### src/rtl/regfile_wb_arbiter.sv
// Writeback arbiter: shares the register-file write port between ALU and LSU and tracks outstanding loads.
// Define WB_ARB_ROUND_ROBIN_EN for round-robin tie-breaking; otherwise the LSU has fixed priority.
module regfile_wb_arbiter #(
   parameter int XLEN = 32
) (
   input  logic            clk_i,
   input  logic            rst_i,
   input  logic            alu_valid_i,
   input  logic [4:0]      alu_sel_i,
   input  logic [XLEN-1:0] alu_data_i,
   output logic            alu_ready_o,
   input  logic            lsu_valid_i,
   input  logic [4:0]      lsu_sel_i,
   input  logic [XLEN-1:0] lsu_data_i,
   output logic            lsu_ready_o,
   input  logic            issue_i,
   input  logic [4:0]      issue_sel_i,
   input  logic [4:0]      rs1_sel_i,
   input  logic [4:0]      rs2_sel_i,
   output logic            rs1_busy_o,
   output logic            rs2_busy_o,
   output logic [4:0]      wr_sel_o,
   output logic [XLEN-1:0] wr_data_o
);

   logic            grant_alu_s;
   logic            grant_lsu_s;
   logic [4:0]      wr_sel_q;
   logic [4:0]      wr_sel_d;
   logic [XLEN-1:0] wr_data_q;
   logic [XLEN-1:0] wr_data_d;
   logic [31:0]     busy_q;
   logic [31:0]     busy_d;

`ifdef WB_ARB_ROUND_ROBIN_EN
   logic prio_lsu_q;
   logic prio_lsu_d;

   // On a tie the priority holder wins; any grant hands priority to the other side.
   assign grant_lsu_s = lsu_valid_i & (~alu_valid_i | prio_lsu_q);
   assign grant_alu_s = alu_valid_i & (~lsu_valid_i | ~prio_lsu_q);

   always_comb begin
      prio_lsu_d = prio_lsu_q;
      if (grant_lsu_s) begin
         prio_lsu_d = 1'b0;
      end else if (grant_alu_s) begin
         prio_lsu_d = 1'b1;
      end else begin
         prio_lsu_d = prio_lsu_q;
      end
   end

   always_ff @(posedge clk_i or posedge rst_i) begin
      if (rst_i) begin
         prio_lsu_q <= 1'b1;
      end else begin
         prio_lsu_q <= prio_lsu_d;
      end
   end
`else
   assign grant_lsu_s = lsu_valid_i;
   assign grant_alu_s = alu_valid_i & ~lsu_valid_i;
`endif

   assign alu_ready_o = grant_alu_s;
   assign lsu_ready_o = grant_lsu_s;

   always_comb begin
      wr_sel_d  = 5'd0;
      wr_data_d = wr_data_q;
      if (grant_lsu_s) begin
         wr_sel_d  = lsu_sel_i;
         wr_data_d = lsu_data_i;
      end else if (grant_alu_s) begin
         wr_sel_d  = alu_sel_i;
         wr_data_d = alu_data_i;
      end else begin
         wr_sel_d  = 5'd0;
         wr_data_d = wr_data_q;
      end
   end

   // Clear is applied before set so a newly issued load to the same register survives.
   always_comb begin
      busy_d = busy_q;
      if (grant_lsu_s) begin
         busy_d[lsu_sel_i] = 1'b0;
      end else begin
         busy_d = busy_q;
      end
      if (issue_i && (issue_sel_i != 5'd0)) begin
         busy_d[issue_sel_i] = 1'b1;
      end else begin
         busy_d[issue_sel_i] = busy_d[issue_sel_i];
      end
      busy_d[0] = 1'b0;
   end

   always_ff @(posedge clk_i or posedge rst_i) begin
      if (rst_i) begin
         wr_sel_q  <= 5'd0;
         wr_data_q <= {XLEN{1'b0}};
         busy_q    <= 32'd0;
      end else begin
         wr_sel_q  <= wr_sel_d;
         wr_data_q <= wr_data_d;
         busy_q    <= busy_d;
      end
   end

   assign wr_sel_o  = wr_sel_q;
   assign wr_data_o = wr_data_q;

   // A write still in the output register is not yet readable from the register file.
   assign rs1_busy_o = (rs1_sel_i != 5'd0) & (busy_q[rs1_sel_i] | (wr_sel_q == rs1_sel_i));
   assign rs2_busy_o = (rs2_sel_i != 5'd0) & (busy_q[rs2_sel_i] | (wr_sel_q == rs2_sel_i));

endmodule

### config.mk
export PLATFORM = asap7
export DESIGN_NAME = regfile_wb_arbiter
export DESIGN_NICKNAME = d
export VERILOG_FILES = /design/src/rtl/regfile_wb_arbiter.sv
export SDC_FILE = /design/constraint.sdc
export NUM_CORES = 1
export LEC_CHECK = 0
export CAP_MARGIN = 30
export CORE_AREA = 1.2 1.2 11.7 17.1
export CORNER = BC
export CTS_BUF_LIST = BUFx8_ASAP7_75t_R
export CTS_CLUSTER_SIZE = 12
export DETAILED_ROUTE_END_ITERATION = 16
export DIE_AREA = 0 0 12.9 18.3
export DONT_BUFFER_PORTS = 1
export GPL_TIMING_DRIVEN = 0
export SETUP_SLACK_MARGIN = 20.0
export SYNTH_ARGS = -nofsm -noshare
export SYNTH_HDL_FRONTEND = slang
export SYNTH_SLANG_ARGS = --single-unit
### constraint.sdc
# times in ps, capacitances in fF
create_clock -name clk_i -period 181 [get_ports clk_i]
set_input_delay 18.1 -clock clk_i [delete_from_list [all_inputs] [get_ports clk_i]]
set_output_delay 18.1 -clock clk_i [all_outputs]
set_load 2 [all_outputs]
# --- After elaboration in Yosys (flattened, before gate mapping) ---
# Index checks and enable logic that the tools add are counted.
totals:
  out_inout_bits: 41
  wordCells: 44
  reg_bits: 68
op_classes:
  eq_ne: 2
  n_reduce_logical: 7
  mux: 17
  bitwise: 9
  magnitude_cmp: 6
ops:
  columns: ["cell", "count"]
  rows:
  - ["$mux W32", 4]
  - ["$and A32 B32 Y32", 1]
  - ["$bwmux W32", 1]
  - ["$not A32 Y32", 1]
  - ["$or A32 B32 Y32", 1]
  - ["$lt A5 B6 Y1 const B", 4]
  - ["$bmux W1 S5", 3]
  - ["$reduce_bool A5 Y1", 3]
  - ["$demux W1 S5", 2]
  - ["$eq A5 B5 Y1", 2]
  - ["$ge A5 B1 Y1 const B", 2]
  - ["$mux W5", 2]
  - ["$mux W1", 5]
  - ["$and A1 B1 Y1", 3]
  - ["$logic_and A1 B1 Y1", 3]
  - ["$or A1 B1 Y1", 2]
  - ["$reduce_bool A2 Y1", 1]
  - ["$not A1 Y1", 1]

# --- Depth between registers and ports, before layout ---
# Gate-level depths: netlist of run 1.
logic_depth:
  depth_word: 11
  depth_mapped: 8
  ltp_nobuf: 6

# --- Least setup slack after synthesis of run 1 ---
# OpenSTA, ideal clock, no wires.
synth_timing:
  kind: "flip-flop to output port"
  from: "register busy_q[11]"
  to: "output rs2_busy_o"
  required_ps: 162.9
  stages_incl_launch_ff: 7
  arrival_ps: 157.1
  n_path_buf: 0
  path_slack_ps: 5.8
  path_cell_list: "DFFASRHQNx1 -> NAND2x1 -> OA211x2 -> OA21x2 -> OR4x1 -> AO32x1 -> AO22x2"
synth_via:
  elab_chain_cells: 4
synth_lines:
  columns: ["element", "line_no", "text"]
  rows:
  - ["start: declaration", "32", "logic [31:0] busy_q;"]
  - ["start signal: assignment", "108", "busy_q <= busy_d;"]
  - ["$bmux W1 S5", "117", "assign rs2_busy_o = (rs2_sel_i != 5'd0) & (busy_q[rs2_sel_i] | (wr_sel_q == rs2_sel_i));"]
  - ["$mux W1 (not written as such)", "117", null]
  - ["$or A1 B1 Y1", "117", null]
  - ["$and A1 B1 Y1", "117", null]
  - ["end: declaration", "21", "output logic rs2_busy_o,"]
# No other way between the ends. The select of a mux whose other input is x is not followed.

# --- Worst setup path in the final report of run 1 ---
# Same ends and word-level chain as after synthesis.

==> results.yml, run 1 <==
status:
  status: "finished with violations"
  violations: "setup timing"
sta:
  layout_min_cycle_time_ps: 225.5
  setup_viol: 2
  rsz0062_at_grt: "yes"
  clock_skew_ps: 0
  finalMaxSlewViolations: 0
  layout_worst_path_cycle_share_pct: 124.6
  hold_viol_final: 0
  slew_headroom_pct: 66.13
  worstMarginPinSlew_ps: 108.4
  fmax_ghz: 4.434
  worst_slack_ps: -44.55
drt:
  wl_per_cell_um: 2.074
  viasPerCell: 6.360
  dr.pass1.iters: 3
  drc: 0
  drtAntennaViolNets: 0
  vias: 5171
  routed_wl_mm: 1.686
  drt_iter0_markers: 67
place:
  dp.cells: 693
  placed_area_um2: 71.25
  gp_congestion: 0.5889
  io_buffers: 0
  dp_hpwl_mm: 1.335
critical_path:
  rrSetupSlack_ps: 70
  critical_path.startpoint: "busy_q[11]$_DFF_PP0_"
  rr_worst_depth: 4
  worstSetupEndpoint: "rs2_busy_o"
  setup.worst_path.start_class: "register"
  path_class: "reg -> out"
  reg2reg_from: "wr_data_o[25]$_DFFE_PP0P_"
  arrival_ps: 207
  worstPathMaxFanout: 3
  r2r-end: "wr_data_o[25]$_DFFE_PP0P_"
  required_ps: 163
  worstSetupEndpointType: "output pin"
synth:
  synth_comb_area_leader: "simple AND/OR/NAND/NOR gates"
  synth_compound_area_share_pct: 22.91
  synth_commonest_cells: "INVx1 (76), DFFASRHQNx1 (68), OR3x1 (53)"
  yosysUniqueCellTypes: 29
  ys_async_sr_fraction_pct: 100.0
  yosys_most_used_dff: "DFFASRHQNx1"
  synth_warnings: 1
  synthAdderAreaFrac_pct: 0
  syn_area_per_cell_um2: 0.1269
  synth_most_common_cell: "INVx1"
  ys_ff_latch: 68
  syn_area_um2: 64.59
  synthXorXnorAreaFrac_pct: 2.235
  syn_inst: 509
  synth_top_cell_by_area: "DFFASRHQNx1"
  ys_top_cells_by_area: "DFFASRHQNx1 (40%), OR3x1 (7.2%), OA21x2 (5.8%)"
  yosys.area.top_type_share_pct: 39.91
  yosys.area_share.simple_pct: 25.35
  yosysSeqAreaShare_pct: 39.91
layout:
  final_cells: 813
  area_growth_pct: 26.19
  drive_gt1_share_pct: 38.02
  final_cell_area_um2: 81.50
  n_antenna_cell: 0
  final_nets: 786
pwr:
  peakVddDrop_mv: 6.083
  p_leak_nw: 41.22
  power.density_nw_per_um2: 21540
  power_mw: 1.756
clock_tree:
  clk_path_buf_depth: 2
  clkLatencyLatePin_ps: 41
  cts.sinks: 68
  htree_levels: 3
  ctsResizeCount: 0
  clock-root-buffer: "BUFx8"
  cts_made_buffers: 9
  cts_tree: "built"
  clk_pin_slew_ps: 14
die:
  initial_core_util_pct: 39.57
  num_rows: 58
  fp.dieW_um: 12.90
  ios: 135
  dieHeight_um: 18.30
  design.core.area_um2: 163.2
  dieArea_um2: 236.1
global_routing:
  grt_pass1_wl_mm: 2.599
  grt_use_total_pct: 8.556
  first_global_vias: 5185
  grt_max_degree: 38
  overflow: 0
min_path:
  min_path_type: "in -> reg"
  holdPathStages: 3
run:
  drv_cap: 0
## worst min-delay path by stage
| stage | from | endpoint | slack (ps) |
|---|---|---|---|
| after floorplan | alu_sel_i[0] | wr_sel_o[0]$_DFF_PP0_ | 20 |
| after global placement | alu_sel_i[0] | wr_sel_o[0]$_DFF_PP0_ | 21 |
| after detailed placement | alu_sel_i[0] | wr_sel_o[0]$_DFF_PP0_ | 21 |
| after CTS | alu_sel_i[4] | wr_sel_o[4]$_DFF_PP0_ | 0.05 |
| after global routing | alu_sel_i[1] | wr_sel_o[1]$_DFF_PP0_ | 0.09 |
| final | lsu_data_i[12] | wr_data_o[12]$_DFFE_PP0P_ | 0.6 |
## report_power, final
part	total, mW	switching, mW	internal (mW)
sequential	0.698	0.0872	0.611
combinational	0.554	0.256	0.297
clock	0.504	0.251	0.253
total	1.76	0.594	1.16
## metal layers
metal  wire, um  up-vias  GRT usage, %
M1            -     1991             -
M2          515     2800         14.80
M3          950      295         19.95
M4          123       85         2.934
M5           97        0         3.562
M6            0        0             0
M7            0        -             0
## cell type report
| type | count | area, um2 |
|---|---|---|
| buffer | 33 | 2.829 |
| clock buffer | 9 | 1.575 |
| clock inverter | 7 | 1.094 |
| fill | 886 | 81.71 |
| inverter | 76 | 3.353 |
| multi-input combinational | 331 | 32.62 |
| sequential | 68 | 25.78 |
| tap | 116 | 3.383 |
| tie | 68 | 2.974 |
| timing repair buffer | 105 | 7.902 |
## through the flow
stage / util (%) / hold slack [ps] / setup WS, ps / setup TNS, ps
floorplan: - / 20.05 / 5.820 / 0
global placement: 43.45 / 20.66 / -8.002 / -9.535
detailed placement: 43.66 / 20.58 / -7.843 / -8.763
CTS: 49.62 / 0.05024 / -44.62 / -87.32
global route: 49.94 / 0.09025 / -48.69 / -96.00
finish: 49.94 / 0.5794 / -44.55 / -85.47
## critical path, stage by stage (launching register included)
cell         delay (ps)
DFFASRHQNx1          50
NAND2x1               8
OA211x2              25
OA21x2               17
OR4x1                24
AO32x1               22
AO22x2               21
## sequential cells by signal (all words and copies together), names as in the netlist
register / count
wr_data_o: 32
busy_q: 31
wr_sel_o: 5
## what timing repair did
| item | 4_1_cts | 5_1_grt |
|---|---|---|
| setup endpoints to repair | 2 | 2 |
| setup buffers | 0 | 0 |
| hold endpoints to repair | 99 | 7 |
| pin swaps | 3 | 0 |
| hold buffers | 97 | 7 |
## cells by family after synthesis
group                  count (synthesis)
buffers and inverters                109
AO/OA/AOI/OAI                        137
XOR/XNOR                               9
AND/OR/NAND/NOR                      185
other                                  1
flip-flops                            68
## layout by cell type, fill, tap and decap left out, drive strengths merged, types with 21 or more instances in the layout
master | netlist | layout
NAND2 | 30 | 30
BUF | 33 | 147
AND2 | 37 | 37
OA21 | 37 | 37
OAI21 | 23 | 23
AO21 | 34 | 34
OA211 | 24 | 24
OR3 | 53 | 53
TIEHI | 1 | 68
DFFASRHQN | 68 | 68
INV | 76 | 81
AND3 | 21 | 21
NOR2 | 34 | 34
(Power assumes the default switching activity.)
==> run 2: changes to the inputs <==
--- a/config.mk
+++ b/config.mk
@@ -14,6 +14,7 @@
 export DIE_AREA = 0 0 12.9 18.3
 export DONT_BUFFER_PORTS = 1
 export GPL_TIMING_DRIVEN = 0
+export HOLD_SLACK_MARGIN = 6.0
 export SETUP_SLACK_MARGIN = 20.0
 export SYNTH_ARGS = -nofsm -noshare
 export SYNTH_HDL_FRONTEND = slang
==> run 2 against run 1 <==
  * The run still ends with setup timing unresolved
  * Clock skew unchanged
  * Combinational power grew 3.8%
  * Wire length grew 1.8%
  * Sequential share of layout area shrank 0.93 points
  * Hold slack better by 6.0 ps
  * Critical path depth unchanged
  * Worst setup slack got worse by 0.27 ps
  * Final cell count grew 4.2%
  * Largest power group unchanged
  * Highest routed layer unchanged
==> results.yml, run 2 (synthesized netlist as in run 1, its figures left out) <==
critical_path:
  slowest_delay_ps: 50
  worstPathMaxFanout: 3
  required_ps: 163
  cp_top_family: "compound AO/OA/AOI/OAI gates"
  slowest_stage: "DFFASRHQNx1"
  path_class: "reg -> out"
  crit_chain: "NAND2x1 -> OA211x2 -> OA21x2 -> OR4x1 -> AO32x1 -> AO22x2"
  setup.worst_path.start_class: "register"
  worstSetupEndpointType: "output pin"
  critical_path_buf_inv_count: 0
  arrival_ps: 208
pwr:
  power_mw: 1.777
  power.density_nw_per_um2: 21160
  p_leak_nw: 42.72
  peakVddDrop_mv: 6.824
clock_tree:
  cts_made_buffers: 9
  clock-root-buffer: "BUFx8"
  clkLatencyLatePin_ps: 41
  clk_pin_slew_ps: 13
  cts.sinks: 68
  cts_tree: "built"
  htree_levels: 3
  clk_path_buf_depth: 2
  ctsResizeCount: 0
layout:
  final_nets: 820
  drive_gt1_share_pct: 40.90
  final_util_pct: 51.46
  fill_cells: 861
  final_common_cell: "BUFx2"
  area_growth_pct: 30.02
  layout_common_cells: "BUFx2 (164), INVx1 (74), DFFASRHQNx1 (68), TIEHIx1 (68), OR3x1 (53)"
  n_antenna_cell: 0
  largest_reg_flops: 32
sta:
  hold_viol_final: 0
  slew_headroom_pct: 63.12
  fmax_ghz: 4.428
  finalMaxSlewViolations: 0
  layout_min_cycle_time_ps: 225.8
  worstMarginPinSlew_ps: 118.0
  setup_viol: 2
  worst_slack_ps: -44.82
  layout_worst_path_cycle_share_pct: 124.8
  finalSetupTns_ps: -86.65
  rsz0062_at_grt: "yes"
  clock_skew_ps: 0
global_routing:
  grt_pass1_wl_mm: 2.677
  first_global_vias: 5392
  grt_use_total_pct: 8.828
  grt_max_degree: 38
  overflow: 0
place:
  post-place-ws_ps: -7.843
  dp_hpwl_mm: 1.335
  io_buffers: 0
  gp_congestion: 0.5889
status:
  status: "finished with violations"
  violations: "setup timing"
drt:
  viasPerCell: 6.254
  drtAntennaViolNets: 0
  drt_iter0_markers: 73
  drc: 0
  vias: 5297
  dr.pass1.iters: 4
  wl_per_cell_um: 2.027
  routed_wl_mm: 1.717
die:
  dieArea_um2: 236.1
  fp.dieW_um: 12.90
  ios: 135
  num_rows: 58
  design.core.area_um2: 163.2
  initial_core_util_pct: 39.57
  dieHeight_um: 18.30
min_path:
  min_path_type: "in -> reg"
run:
  drv_cap: 0
[run 2: changes by cell type in the layout (fill, tap and decap cells not counted)]
cell | previous run | this run
BUFx2 | 130 | 164
[run 2: repair_timing]
action,in CTS,in global routing
endpoints found under the setup margin,2,2
hold buffers,138,0
setup buffers,0,0
hold endpoints to repair,99,0
pin swaps,3,0
[run 2: worst reg2reg max path, delay by kind of cell (launching register included)]
kind / cells / stage delay [ps]
DFF: 1 / 47
buffers and inverters: 2 / 24
and+or+nand+nor: 2 / 23
AOI/OAI and AO/OA: 1 / 15
[run 2: metal layers]
metal | up-vias | GRT usage, % | wire, um | part of all wire, %
M1 | 2059 | - | - | -
M2 | 2836 | 15.21 | 516 | 30
M3 | 312 | 20.76 | 964 | 56
M4 | 90 | 2.951 | 134 | 7.8
M5 | 0 | 3.579 | 102 | 5.9
M6 | 0 | 0 | 0 | 0
M7 | - | 0 | 0 | 0
[run 2: path summary, 6_finish.rpt]
kind	start	to	slack [ps]	cells after the start
setup / recovery	busy_q[11]$_DFF_PP0_	rs2_busy_o	-45	6
hold / removal	lsu_sel_i[2]	busy_q[4]$_DFF_PP0_	7	3
setup reg to reg	wr_data_o[30]$_DFFE_PP0P_	wr_data_o[30]$_DFFE_PP0P_	61	5
hold reg to reg	busy_q[10]$_DFF_PP0_	busy_q[10]$_DFF_PP0_	48	2
max in group asynchronous	rst_i	wr_data_o[21]$_DFFE_PP0P_	112	5
min in group asynchronous	rst_i	wr_sel_o[4]$_DFF_PP0_	14	5
[run 2: area by class of cell]
class,count,area (um2),area share [%]
clock buffer,9,1.575,1.875
inverter,76,3.353,3.993
sequential,68,25.78,30.69
tie,68,2.974,3.542
tap,116,3.383,4.028
clock inverter,7,1.094,1.302
multi-input combinational,331,32.62,38.84
timing repair buffer,139,10.38,12.36
buffer,33,2.829,3.368
[run 2: per-stage QoR]
stage                     instance area (um2)  hold WS (ps)  instances
final                                   83.98         6.561        847
after global routing                    83.98         6.470        847
after CTS                               83.98         6.372        847
after detailed placement                71.25         20.58        693
after global placement                  70.92         20.66        692
after floorplan                         67.53         20.05        576
[run 2: where the power goes]
part / internal [mW] / total, mW / switching (mW)
sequential: 0.611 / 0.698 / 0.0872
clock: 0.253 / 0.504 / 0.251
combinational: 0.312 / 0.575 / 0.263
total: 1.18 / 1.78 / 0.601
==> run 3: changes to the inputs <==
--- a/config.mk
+++ b/config.mk
@@ -15,6 +15,7 @@
 export DONT_BUFFER_PORTS = 1
 export GPL_TIMING_DRIVEN = 0
 export HOLD_SLACK_MARGIN = 6.0
+export PLACE_DENSITY = 0.54
 export SETUP_SLACK_MARGIN = 20.0
 export SYNTH_ARGS = -nofsm -noshare
 export SYNTH_HDL_FRONTEND = slang
==> run 3 against run 2 <==
  * The run still ends with setup timing unresolved
  * Flip-flop and latch count did not move
  * Critical path depth did not move
  * Worst setup slack improved by 0.34 ps
  * Sequential share of layout area rose by 0.16 points
  * Hold slack got worse by 0.97 ps
  * Critical path type unchanged
  * Largest cell class unchanged
  * Highest routed layer unchanged
==> results.yml, run 3 (synthesized netlist as in run 1, its figures left out) <==
sta:
  setup_viol: 2
  finalSetupTns_ps: -85.20
  clock_skew_ps: 0
  rsz0062_at_grt: "yes"
  hold_viol_final: 0
  worstMarginPinSlew_ps: 83.47
  worst_slack_ps: -44.47
  fmax_ghz: 4.435
  whs_ps: 5.596
  layout_min_cycle_time_ps: 225.5
  finalMaxSlewViolations: 0
  layout_worst_path_cycle_share_pct: 124.6
  slew_headroom_pct: 73.92
clock_tree:
  ctsResizeCount: 0
  cts.sinks: 68
  clk_path_buf_depth: 2
  htree_levels: 3
  cts_made_buffers: 9
  clk_pin_slew_ps: 12
  cts_tree: "built"
  clkLatencyLatePin_ps: 40
  clock-root-buffer: "BUFx8"
drt:
  vias: 5451
  drc: 0
  wl_m4_um: 144
  drt_iter0_markers: 86
  top_layer: "M5"
  wirelength_m2_um: 515
  routed_wl_mm: 1.769
  dr.pass1.iters: 4
  drtAntennaViolNets: 0
  wl_per_cell_um: 2.089
  route.m3.wl_mm: 1.000
  viasPerCell: 6.436
status:
  violations: "setup timing"
  status: "finished with violations"
layout:
  final_nets: 820
  largest_reg_flops: 32
  final_common_cell: "BUFx2"
  layout_common_cells: "BUFx2 (162), INVx1 (74), DFFASRHQNx1 (68), TIEHIx1 (68), OR3x1 (53)"
  drive_gt1_share_pct: 40.90
  n_antenna_cell: 0
  area_growth_pct: 29.37
place:
  gp_congestion: 0.5945
  dp_hpwl_mm: 1.374
  io_buffers: 0
run:
  drv_cap: 0
critical_path:
  required_ps: 163
  arrival_ps: 207
  worstSetupEndpointType: "output pin"
  setup.worst_path.start_class: "register"
  path_class: "reg -> out"
  worstPathMaxFanout: 3
global_routing:
  grt_pass1_wl_mm: 2.670
  overflow: 0
  first_global_vias: 5427
  grt_use_total_pct: 8.868
  grt_max_degree: 37
die:
  dieArea_um2: 236.1
  fp.dieW_um: 12.90
  ios: 135
  num_rows: 58
  dieHeight_um: 18.30
  initial_core_util_pct: 39.57
  design.core.area_um2: 163.2
pwr:
  peakVddDrop_mv: 5.389
  power.density_nw_per_um2: 21240
  p_leak_nw: 42.71
  power_mw: 1.775
min_path:
  min_path_type: "in -> async"
==> run 3: stage by stage <==
| stage | area, um2 | std cells | worst slack (ps) | utilization [%] |
|---|---|---|---|---|
| after CTS | 83.56 | 847 | -44.30 | 51.20 |
| after floorplan | 67.53 | 576 | 5.820 | - |
| after global routing | 83.56 | 847 | -48.53 | 51.20 |
| final | 83.56 | 847 | -44.47 | 51.20 |
| after detailed placement | 71.25 | 693 | -8.601 | 43.66 |
| after global placement | 70.92 | 692 | -9.009 | 43.45 |
==> run 3: area by class of cell <==
type | count | area, um2
clock inverters | 6 | 0.4666
repair buffers | 139 | 10.41
multi-input cells | 331 | 32.62
flip-flops and latches | 68 | 25.78
tie cells | 68 | 2.974
well taps | 116 | 3.383
inverters | 76 | 3.353
clock buffers | 10 | 1.750
fillers | 887 | 79.65
plain buffers | 33 | 2.829
==> run 3: metal layers <==
layer | vias to the layer above | GRT usage [%]
M7 | - | 0
M6 | 0 | 0
M5 | 0 | 3.964
M4 | 98 | 3.273
M3 | 326 | 21.11
M2 | 2968 | 14.32
M1 | 2059 | -
==> run 3: report_power, final <==
part	switching [mW]	internal, mW	leakage [nW]	total [mW]
combinational	0.266	0.316	32.6	0.582
sequential	0.0849	0.612	8.23	0.696
clock	0.230	0.266	1.85	0.496
total	0.581	1.19	42.7	1.77
==> run 3: final timing paths <==
check / start / end / cells past startpoint / slack, ps
worst min register to register: busy_q[22]$_DFF_PP0_ / busy_q[22]$_DFF_PP0_ / 2 / 48
worst min-delay path: rst_i / wr_data_o[22]$_DFFE_PP0P_ / 3 / 6
worst max register to register: wr_data_o[23]$_DFFE_PP0P_ / wr_data_o[23]$_DFFE_PP0P_ / 4 / 70
min in group clk_i: lsu_sel_i[2] / busy_q[7]$_DFF_PP0_ / 3 / 8
worst max-delay path: busy_q[11]$_DFF_PP0_ / rs2_busy_o / 6 / -44
max in group asynchronous: rst_i / busy_q[14]$_DFF_PP0_ / 4 / 120
==> run 3: timing repair <==
item,4_1_cts,5_1_grt
hold endpoints to repair,100,0
hold buffers,136,0
setup buffers,2,0
setup endpoints to repair,2,2
pin swaps,2,2
==> run 3: worst max-delay path, stage by stage (launching register included) <==
cell and delay [ps]:
DFFASRHQNx1 49, NAND2x1 8, OA211x2 25, OA21x2 17
OR4x1 24, AO32x1 22, AO22x2 21
